[src/rtl/fuzz_sig_pkg.sv]
// Shared types and helpers for the fuzz output signature block.
// The chunk fold is exposed here so a reference model can reuse it.
package fuzz_sig_pkg;

    typedef enum logic [1:0] {
        IDLE  = 2'd0,
        ACCUM = 2'd1,
        DRAIN = 2'd2,
        DONE  = 2'd3
    } sig_state_e;

    localparam logic [31:0] DEFAULT_POLY = 32'h04C11DB7;
    localparam logic [31:0] DEFAULT_SEED = 32'hFFFFFFFF;

    // Upper bounds accepted by fold_chunks; callers zero-extend into these.
    localparam int MAX_OUT_W = 1024;
    localparam int MAX_SIG_W = 64;
    localparam int OUT_IDX_W = $clog2(MAX_OUT_W);
    localparam int SIG_IDX_W = $clog2(MAX_SIG_W);

    // XOR of all sig_w-bit chunks of the low out_w bits of data; bits past
    // out_w act as zero padding. Meant to be called with constant widths.
    function automatic logic [MAX_SIG_W-1:0] fold_chunks(
        input logic [MAX_OUT_W-1:0] data,
        input int unsigned          out_w,
        input int unsigned          sig_w
    );
        logic [MAX_SIG_W-1:0] acc;
        logic [OUT_IDX_W-1:0] bit_idx;
        logic [SIG_IDX_W-1:0] acc_idx;
        acc = '0;
        for (int i = 0; i < MAX_OUT_W; i++) begin
            bit_idx = OUT_IDX_W'(i);
            acc_idx = SIG_IDX_W'(32'(i) % sig_w);
            if (32'(i) < out_w) begin
                acc[acc_idx] = acc[acc_idx] ^ data[bit_idx];
            end
        end
        return acc;
    endfunction

endpackage

[src/rtl/fuzz_sig_misr.sv]
// Multiple-input signature register: shift-left Galois LFSR with the
// folded sample XORed in on every step; load reseeds.
module fuzz_sig_misr
    import fuzz_sig_pkg::*;
#(
    parameter int             SIG_W = 32,
    parameter logic [SIG_W-1:0] POLY  = SIG_W'(DEFAULT_POLY),
    parameter logic [SIG_W-1:0] SEED  = '1
) (
    input  logic             clk,
    input  logic             rst,
    input  logic             load,
    input  logic             step,
    input  logic [SIG_W-1:0] din,
    output logic [SIG_W-1:0] sig
);

    logic [SIG_W-1:0] r_sig;
    logic [SIG_W-1:0] w_next;

    always_comb begin
        w_next = {r_sig[SIG_W-2:0], 1'b0} ^ (r_sig[SIG_W-1] ? POLY : '0) ^ din;
    end

    always_ff @(posedge clk or posedge rst) begin
        if (rst) begin
            r_sig <= SEED;
        end else if (load) begin
            r_sig <= SEED;
        end else if (step) begin
            r_sig <= w_next;
        end
    end

    assign sig = r_sig;

endmodule

[src/rtl/fuzz_out_signature.sv]
// Capture stage: folds each sampled DUT output vector into a MISR signature
// and counts samples, publishing the result through a valid/ready handshake.
module fuzz_out_signature
    import fuzz_sig_pkg::*;
#(
    parameter int               OUT_W = 330,
    parameter int               SIG_W = 32,
    parameter logic [SIG_W-1:0] POLY  = SIG_W'(DEFAULT_POLY),
    parameter logic [SIG_W-1:0] SEED  = '1,
    parameter int               CNT_W = 32
) (
    input  logic             clk,
    input  logic             rst,
    input  logic             start,
    input  logic             en,
    input  logic [OUT_W-1:0] dut_out,
    input  logic             flush,
    output logic             sig_valid,
    input  logic             sig_ready,
    output logic [SIG_W-1:0] sig_data,
    output logic [CNT_W-1:0] sig_cycles,
    output logic             busy,
    output sig_state_e       dbg_state
);

    sig_state_e        r_state;
    logic [SIG_W-1:0]  r_fold_q;
    logic              r_fold_v;
    logic [CNT_W-1:0]  r_cnt;
    logic              r_valid;
    logic              r_busy;

    logic [SIG_W-1:0]  w_fold;
    logic              w_load;
    logic              w_step;
    logic [SIG_W-1:0]  w_sig;

    assign w_fold = SIG_W'(fold_chunks(MAX_OUT_W'(dut_out), OUT_W, SIG_W));

    // A reseed discards any stage-1 entry still in flight.
    assign w_load = start && ((r_state == IDLE) || (r_state == ACCUM));
    assign w_step = r_fold_v && !w_load;

    fuzz_sig_misr #(
        .SIG_W (SIG_W),
        .POLY  (POLY),
        .SEED  (SEED)
    ) u_misr (
        .clk  (clk),
        .rst  (rst),
        .load (w_load),
        .step (w_step),
        .din  (r_fold_q),
        .sig  (w_sig)
    );

    // Result handshake: sig_valid rises on entering DONE and holds, together
    // with sig_data/sig_cycles, until a cycle where sig_ready is also high;
    // that edge completes the transfer and returns the block to IDLE.
    always_ff @(posedge clk or posedge rst) begin
        if (rst) begin
            r_state  <= IDLE;
            r_fold_q <= '0;
            r_fold_v <= 1'b0;
            r_cnt    <= '0;
            r_valid  <= 1'b0;
            r_busy   <= 1'b0;
        end else begin
            r_fold_q <= w_fold;
            if (w_step) begin
                r_cnt <= (&r_cnt) ? r_cnt : r_cnt + CNT_W'(1);
            end
            case (r_state)
                IDLE: begin
                    r_fold_v <= 1'b0;
                    if (start) begin
                        r_state <= ACCUM;
                        r_cnt   <= '0;
                        r_busy  <= 1'b1;
                    end
                end
                ACCUM: begin
                    if (start) begin
                        r_fold_v <= 1'b0;
                        r_cnt    <= '0;
                    end else begin
                        r_fold_v <= en;
                        if (flush) begin
                            r_state <= DRAIN;
                        end
                    end
                end
                DRAIN: begin
                    r_fold_v <= 1'b0;
                    r_state  <= DONE;
                    r_busy   <= 1'b0;
                    r_valid  <= 1'b1;
                end
                DONE: begin
                    r_fold_v <= 1'b0;
                    if (r_valid && sig_ready) begin
                        r_valid <= 1'b0;
                        r_state <= IDLE;
                    end
                end
                default: begin
                    r_state  <= IDLE;
                    r_fold_v <= 1'b0;
                    r_valid  <= 1'b0;
                    r_busy   <= 1'b0;
                end
            endcase
        end
    end

    assign sig_valid  = r_valid;
    assign sig_data   = w_sig;
    assign sig_cycles = r_cnt;
    assign busy       = r_busy;
    assign dbg_state  = r_state;

endmodule

[config.mk]
export PLATFORM = ihp-sg13g2
export DESIGN_NAME = fuzz_out_signature
export DESIGN_NICKNAME = d
export VERILOG_FILES = /design/src/rtl/fuzz_sig_pkg.sv /design/src/rtl/fuzz_sig_misr.sv /design/src/rtl/fuzz_out_signature.sv
export SDC_FILE = /design/constraint.sdc
export NUM_CORES = 1
export LEC_CHECK = 0
export BUFFER_PORTS_ARGS = -buffer_cell sg13g2_buf_2
export CORE_ASPECT_RATIO = 1.4
export CORE_MARGIN = 25
export CORE_UTILIZATION = 35
export CTS_CLUSTER_SIZE = 5
export DETAILED_ROUTE_END_ITERATION = 10
export GPL_TIMING_DRIVEN = 0
export HOLD_SLACK_MARGIN = 0.05
export PLACE_DENSITY = 0.63
export SETUP_SLACK_MARGIN = 0.1
export SYNTH_ARGS = -nofsm -noshare
export SYNTH_HDL_FRONTEND = slang
export SYNTH_SLANG_ARGS = --single-unit
[constraint.sdc]
create_clock -name clk -period 2.2 [get_ports clk]
set_input_delay 0.44 -clock clk [delete_from_list [all_inputs] [get_ports clk]]
set_output_delay 0.44 -clock clk [all_outputs]
set_load 0.1 [all_outputs]
==> impl_metrics.env, run 1 <==
export IMPL_status="complete, but fails checks"
export IMPL_violations="fanout limit"
export IMPL_p_total_w=0.00809
export IMPL_synth_top_area_share_pct=38.5
export IMPL_syn_nets=1103
export IMPL_diodes=0
export IMPL_core_sq_um=36000
export IMPL_p_leak_nw=1260
export IMPL_synth_top_area_cell="dfrbpq_1"
export IMPL_cts_made_buffers=17
export IMPL_cp_arrival_ps=1400
export IMPL_cts_reportedPaths_clkPinSlew_ps=30
export IMPL_synth_warnings=1
export IMPL_synthTopCellsByCount="xnor2_1 (310), dfrbpq_1 (101), xor2_1 (58), o21ai_1 (53)"
export IMPL_area_growth_pct=36.8
export IMPL_critPathRequiredTime_ps=1760
export IMPL_grt_antenna_before_repair=0
export IMPL_ys_flop_type="dfrbpq_1"
export IMPL_io_pins=404
export IMPL_die_area_sq_um=58600
export IMPL_htree_levels=4
export IMPL_max_cap_violations=0
export IMPL_finalCritPeriodShare_pct=83.5
export IMPL_slew_headroom_pct=89.6
export IMPL_irDropWorstVdd_mv=19.6
export IMPL_grt_pass1_wl_um=52400
export IMPL_rsz0062_at_grt="false"
export IMPL_cp_slowest_cell="buf_1"
export IMPL_wl_um=36900
export IMPL_globalRoute_totalOverflow=0
export IMPL_worst_slew_pin_slew_ps=261
export IMPL_antenna_left=0
export IMPL_synthCells=767
export IMPL_cts_hold_buf=0
export IMPL_synth_area_leaders="dfrbpq_1 (39%), xnor2_1 (35%), xor2_1 (6.6%)"
export IMPL_gp_congestion=0.642
export IMPL_crit_type="register to output port"
export IMPL_drt_first_pass_iters=4
export IMPL_path_max_fanout=8
export IMPL_initial_core_util_pct=35.7
export IMPL_clockBufferDepth=2
export IMPL_yosysSeqAreaShare_pct=38.5
export IMPL_cts_setup_buffers=0
export IMPL_placed_cells=1206
export IMPL_port_buffers=403
export IMPL_finalHoldViolCount=0
export IMPL_final_cell_count_no_fill=1234
export IMPL_avgSynthCellArea_sq_um=16.8
export IMPL_place_ws_ps=293
export IMPL_critPathLaunchType="register"
export IMPL_fp_dieH_um=277
export IMPL_grt_start_max_net_pins=17
export IMPL_tns_ps=0
export IMPL_tritoncts="built"
export IMPL_power_density_nw_per_um2=461
export IMPL_worstPathCellList="buf_1, buf_2, buf_1, inv_1, buf_2"
export IMPL_drv_fanout=1
export IMPL_clock_latency_ps=300
export IMPL_drtIter0Drc=193
export IMPL_post_dp_hpwl_um=32400
export IMPL_placed_cell_area_sq_um=16800
export IMPL_hold_class="register to register"
export IMPL_via_count=6126
export IMPL_critPathCaptureType="output port"
export IMPL_wl_per_cell_um=29.9
export IMPL_fin_skew_ps=6.75
export IMPL_layout_setup_ws_ps=362
export IMPL_postLayoutCellArea_sq_um=17600
export IMPL_mappedNetlistArea_sq_um=12800
export IMPL_synth_most_common_cell="xnor2_1"
export IMPL_yosysUniqueCellTypes=30
export IMPL_slew_violations=0
export IMPL_nNetsFinal=1561
export IMPL_fillers=2171
export IMPL_setup_viol=0
export IMPL_taps=0
export IMPL_grt_usage_pct=8.20
export IMPL_path_buf_inv=5
export IMPL_rows=59
export IMPL_period_needed_ps=1840
export IMPL_fp_dieW_um=212
export IMPL_cpPeakStageDelay_ps=250
export IMPL_route_detailed_drc=0
export IMPL_critPathTopFamily="buffers and inverters"
export IMPL_clock_fmax_mhz=544
export IMPL_grt_pass1_vias=6820
export IMPL_synth_seq_cells=101
export IMPL_reg2reg_slack_ps=440
export IMPL_avgViaCountPerCell=4.96
export IMPL_clkSinkCount=101
export IMPL_cts_resized=0
export IMPL_cts_root_buf="buf_8"
export IMPL_drive_above_1_share_pct=35.5
flip-flops by register name, summed over array words and instances (netlist names):
name,cells
sig_valid,1
busy,1
sig_cycles,32
r_fold_q,32
dbg_state,2
r_fold_v,1
u_misr.sig,32
per-stage QoR:
step | hold WS, ps | util (%)
after floorplan | 305 | -
after global placement | 272 | 45.9
after detailed placement | 289 | 46.6
after CTS | 288 | 48.9
after global routing | 286 | 48.9
final | 298 | 48.9
worst min-delay path: cells and delay by family, from the launching register on:
family          cells  cell delay [ps]
compound gates      1               50
simple gates        1               30
flops               1              180
final timing paths:
check / from / to / cells after the start
min in group asynchronous: rst / sig_cycles[18] / 3
max reg2reg: sig_cycles[3] / sig_cycles[8] / 12
max: u_misr.sig[31] / sig_data[31] / 5
min: busy / busy / 2
min reg2reg: busy / busy / 2
max in group asynchronous: rst / r_fold_q[22] / 5
metal layers:
layer   global-route usage [%]  wire (um)  vias to the layer above
Metal5                       0          0                        -
Metal4                   0.245        508                        0
Metal3                    12.5      15600                       62
Metal2                    20.9      20700                     2640
Metal1                       -          -                     3424
cell type report:
type                    count  area, sq um  share of cell area, %
flip-flops and latches    101         4950                   28.2
repair buffers            439         3920                   22.3
clock inverters            11         59.9                  0.341
plain buffers              30          298                   1.69
clock buffers              17          749                   4.26
multi-input cells         597         7390                   42.0
inverters                  39          214                   1.22
power breakdown:
group	switching (W)	internal, W
clock	0.000562	0.00110
combinational	0.00186	0.00106
sequential	0.000224	0.00328
total	0.00265	0.00545
placed cells by master, fill, tap and decap left out:
cell type / instances
a21o_1: 2
a21oi_1: 12
a21oi_2: 2
and2_1: 6
and3_1: 2
and4_1: 7
buf_1: 55
buf_16: 16
buf_2: 408
buf_4: 3
buf_8: 4
dfrbpq_1: 101
inv_1: 49
inv_2: 1
nand2_1: 46
nand2b_1: 1
nand3_1: 11
nand3b_1: 1
nand4_1: 9
nor2_1: 46
nor2_2: 1
nor2b_1: 5
nor3_1: 14
nor3_2: 1
nor4_1: 4
nor4_2: 2
o21ai_1: 53
or2_1: 1
or3_1: 2
or4_1: 1
xnor2_1: 310
xor2_1: 58
cells by family (layout without fill, tap and decap cells):
family | count (synthesis) | in the layout | share of synthesized area, %
xor gates and xnor gates | 368 | 368 | 41.6
AOI/OAI and AO/OA | 69 | 69 | 5.01
DFF | 101 | 101 | 38.5
and+or+nand+nor | 160 | 160 | 10.9
buffers and inverters | 69 | 536 | 3.97
Power figures use the tool's default switching activity.
==> run 2, diff against run 1 <==
--- a/config.mk
+++ b/config.mk
@@ -13,7 +13,7 @@
 export DETAILED_ROUTE_END_ITERATION = 10
 export GPL_TIMING_DRIVEN = 0
 export HOLD_SLACK_MARGIN = 0.05
-export PLACE_DENSITY = 0.63
+export PLACE_DENSITY = 0.61
 export SETUP_SLACK_MARGIN = 0.1
 export SYNTH_ARGS = -nofsm -noshare
 export SYNTH_HDL_FRONTEND = slang
==> constraint.sdc (replaced) <==
create_clock -name clk -period 1.81 [get_ports clk]
set_input_delay 0.362 -clock clk [delete_from_list [all_inputs] [get_ports clk]]
set_output_delay 0.362 -clock clk [all_outputs]
set_load 0.1 [all_outputs]
==> run 2 against run 1 <==
The run still ends with fanout limit unresolved. Worst setup slack worse by 120 ps. Combinational power up 22%. Critical path depth unchanged. Count of clock-buffer cells in the layout unchanged. Global-route usage down 0.095 points. Register-to-register slack worse by 190 ps. Total power up 22%. Final cell count about the same. Via count up 0.65%. Non-clock buffer count up 1. Sequential cell count unchanged. First-iteration DRC count up 13%.
==> impl_metrics.env, run 2 (synthesis gave the netlist of run 1 again) <==
export IMPL_status="complete, but fails checks"
export IMPL_violations="fanout limit"
export IMPL_grt_start_max_net_pins=17
export IMPL_r2r_end="sig_cycles[16]"
export IMPL_worstHoldStart="en"
export IMPL_grt_pass1_vias=6661
export IMPL_worst_slew_pin_slew_ps=252
export IMPL_clkSinkCount=101
export IMPL_wl_um=36700
export IMPL_critPathRequiredTime_ps=1450
export IMPL_drt_first_pass_iters=4
export IMPL_cts_made_buffers=17
export IMPL_drive_above_1_share_pct=36.0
export IMPL_area_growth_pct=37.0
export IMPL_cts_root_buf="buf_8"
export IMPL_core_sq_um=36000
export IMPL_rr_startpoint="sig_cycles[3]"
export IMPL_drv_fanout=1
export IMPL_fp_dieH_um=277
export IMPL_max_cap_violations=0
export IMPL_clock_latency_ps=300
export IMPL_fin_skew_ps=6.26
export IMPL_route_detailed_drc=0
export IMPL_rr_worst_depth=12
export IMPL_avgViaCountPerCell=4.99
export IMPL_reg2reg_slack_ps=250
export IMPL_gp_congestion=0.618
export IMPL_critPathCaptureType="output port"
export IMPL_critPathLaunchType="register"
export IMPL_slew_headroom_pct=89.9
export IMPL_fp_dieW_um=212
export IMPL_fillers=2161
export IMPL_globalRoute_totalOverflow=0
export IMPL_rows=59
export IMPL_cts_reportedPaths_clkPinSlew_ps=30
export IMPL_path_max_fanout=8
export IMPL_io_pins=404
export IMPL_hold_depth=2
export IMPL_antenna_left=0
export IMPL_htree_levels=4
export IMPL_utilization_pct=49.0
export IMPL_cp_arrival_ps=1210
export IMPL_crit_path_start="u_misr.sig[31]"
export IMPL_p_leak_nw=1260
export IMPL_post_dp_hpwl_um=32200
export IMPL_crit_type="register to output port"
export IMPL_die_area_sq_um=58600
export IMPL_layout_commonest_cell="buf_2"
export IMPL_initial_core_util_pct=35.7
export IMPL_taps=0
export IMPL_slew_violations=0
export IMPL_grt_pass1_wl_um=51500
export IMPL_holdPathEnd="r_fold_v"
export IMPL_rsz0062_at_grt="false"
export IMPL_setup_viol=0
export IMPL_grt_usage_pct=8.10
export IMPL_mostFrequentLayoutCells="buf_2 (411), xnor2_1 (310), dfrbpq_1 (101)"
export IMPL_period_needed_ps=1570
export IMPL_finalHoldViolCount=0
export IMPL_clock_fmax_mhz=637
export IMPL_hold_class="input pin to register"
export IMPL_wl_per_cell_um=29.7
export IMPL_drtIter0Drc=218
export IMPL_irDropWorstVdd_mv=8.17
export IMPL_tns_ps=0
export IMPL_nNetsFinal=1562
export IMPL_clockBufferDepth=2
export IMPL_via_count=6166
export IMPL_diodes=0
export IMPL_grt_antenna_before_repair=0
export IMPL_port_buffers=403
export IMPL_holdWs_ps=238
export IMPL_power_density_nw_per_um2=560
export IMPL_tritoncts="built"
export IMPL_finalCritPeriodShare_pct=86.7
run 2: area by class of cell:
type | count | area [sq um] | share of cell area (%)
flip-flops and latches | 101 | 4950 | 28.1
plain buffers | 30 | 299 | 1.70
clock buffers | 17 | 749 | 4.26
repair buffers | 440 | 3940 | 22.4
clock inverters | 11 | 59.9 | 0.340
inverters | 39 | 214 | 1.22
multi-input cells | 597 | 7390 | 42.0
run 2: metal layers:
metal   share of wire [%]  vias up  GRT usage (%)  wire length, um
Metal5                  0        -              0                0
Metal4                1.3        0         0.0743              462
Metal3                 42       69           12.4            15400
Metal2                 57     2669           20.8            20800
Metal1                  -     3428              -                -
run 2: critical path: stages (launching register included):
cell and delay, ps:
dfrbpq_1 170, buf_2 150, buf_2 150, buf_2 180, inv_1 60, buf_2 200
run 2: per-stage QoR:
stage | total power, W | instances | instance area, sq um | setup slack (ps)
finish | 0.00986 | 1235 | 17600 | 240
global route | 0.0103 | 1235 | 17600 | 109
CTS | 0.00996 | 1235 | 17600 | 153
detailed placement | 0.00790 | 1207 | 16800 | -23.7
global placement | 0.00782 | 1170 | 16500 | -131
floorplan | 0.00688 | 767 | 12800 | 175
run 2: what timing repair did:
item                       4_1_cts  5_1_grt
setup buffers                    0        0
gates resized for setup          4        4
hold buffers                     0        0
setup endpoints to repair        9       16
run 2: worst max path at each step:
stage                                 to  slack, ps  cells after the start
final                       sig_data[31]        240                      5
after global routing      sig_cycles[16]        110                     12
after CTS                  sig_cycles[8]        150                     12
after detailed placement   sig_cycles[8]        -20                     11
after global placement      r_fold_q[28]       -130                      2
after floorplan           sig_cycles[26]        170                     10
run 2: power breakdown:
part           total [W]  switching [W]  internal, W
combinational    0.00357        0.00227      0.00129
sequential       0.00427       0.000277      0.00399
clock            0.00203       0.000688      0.00134
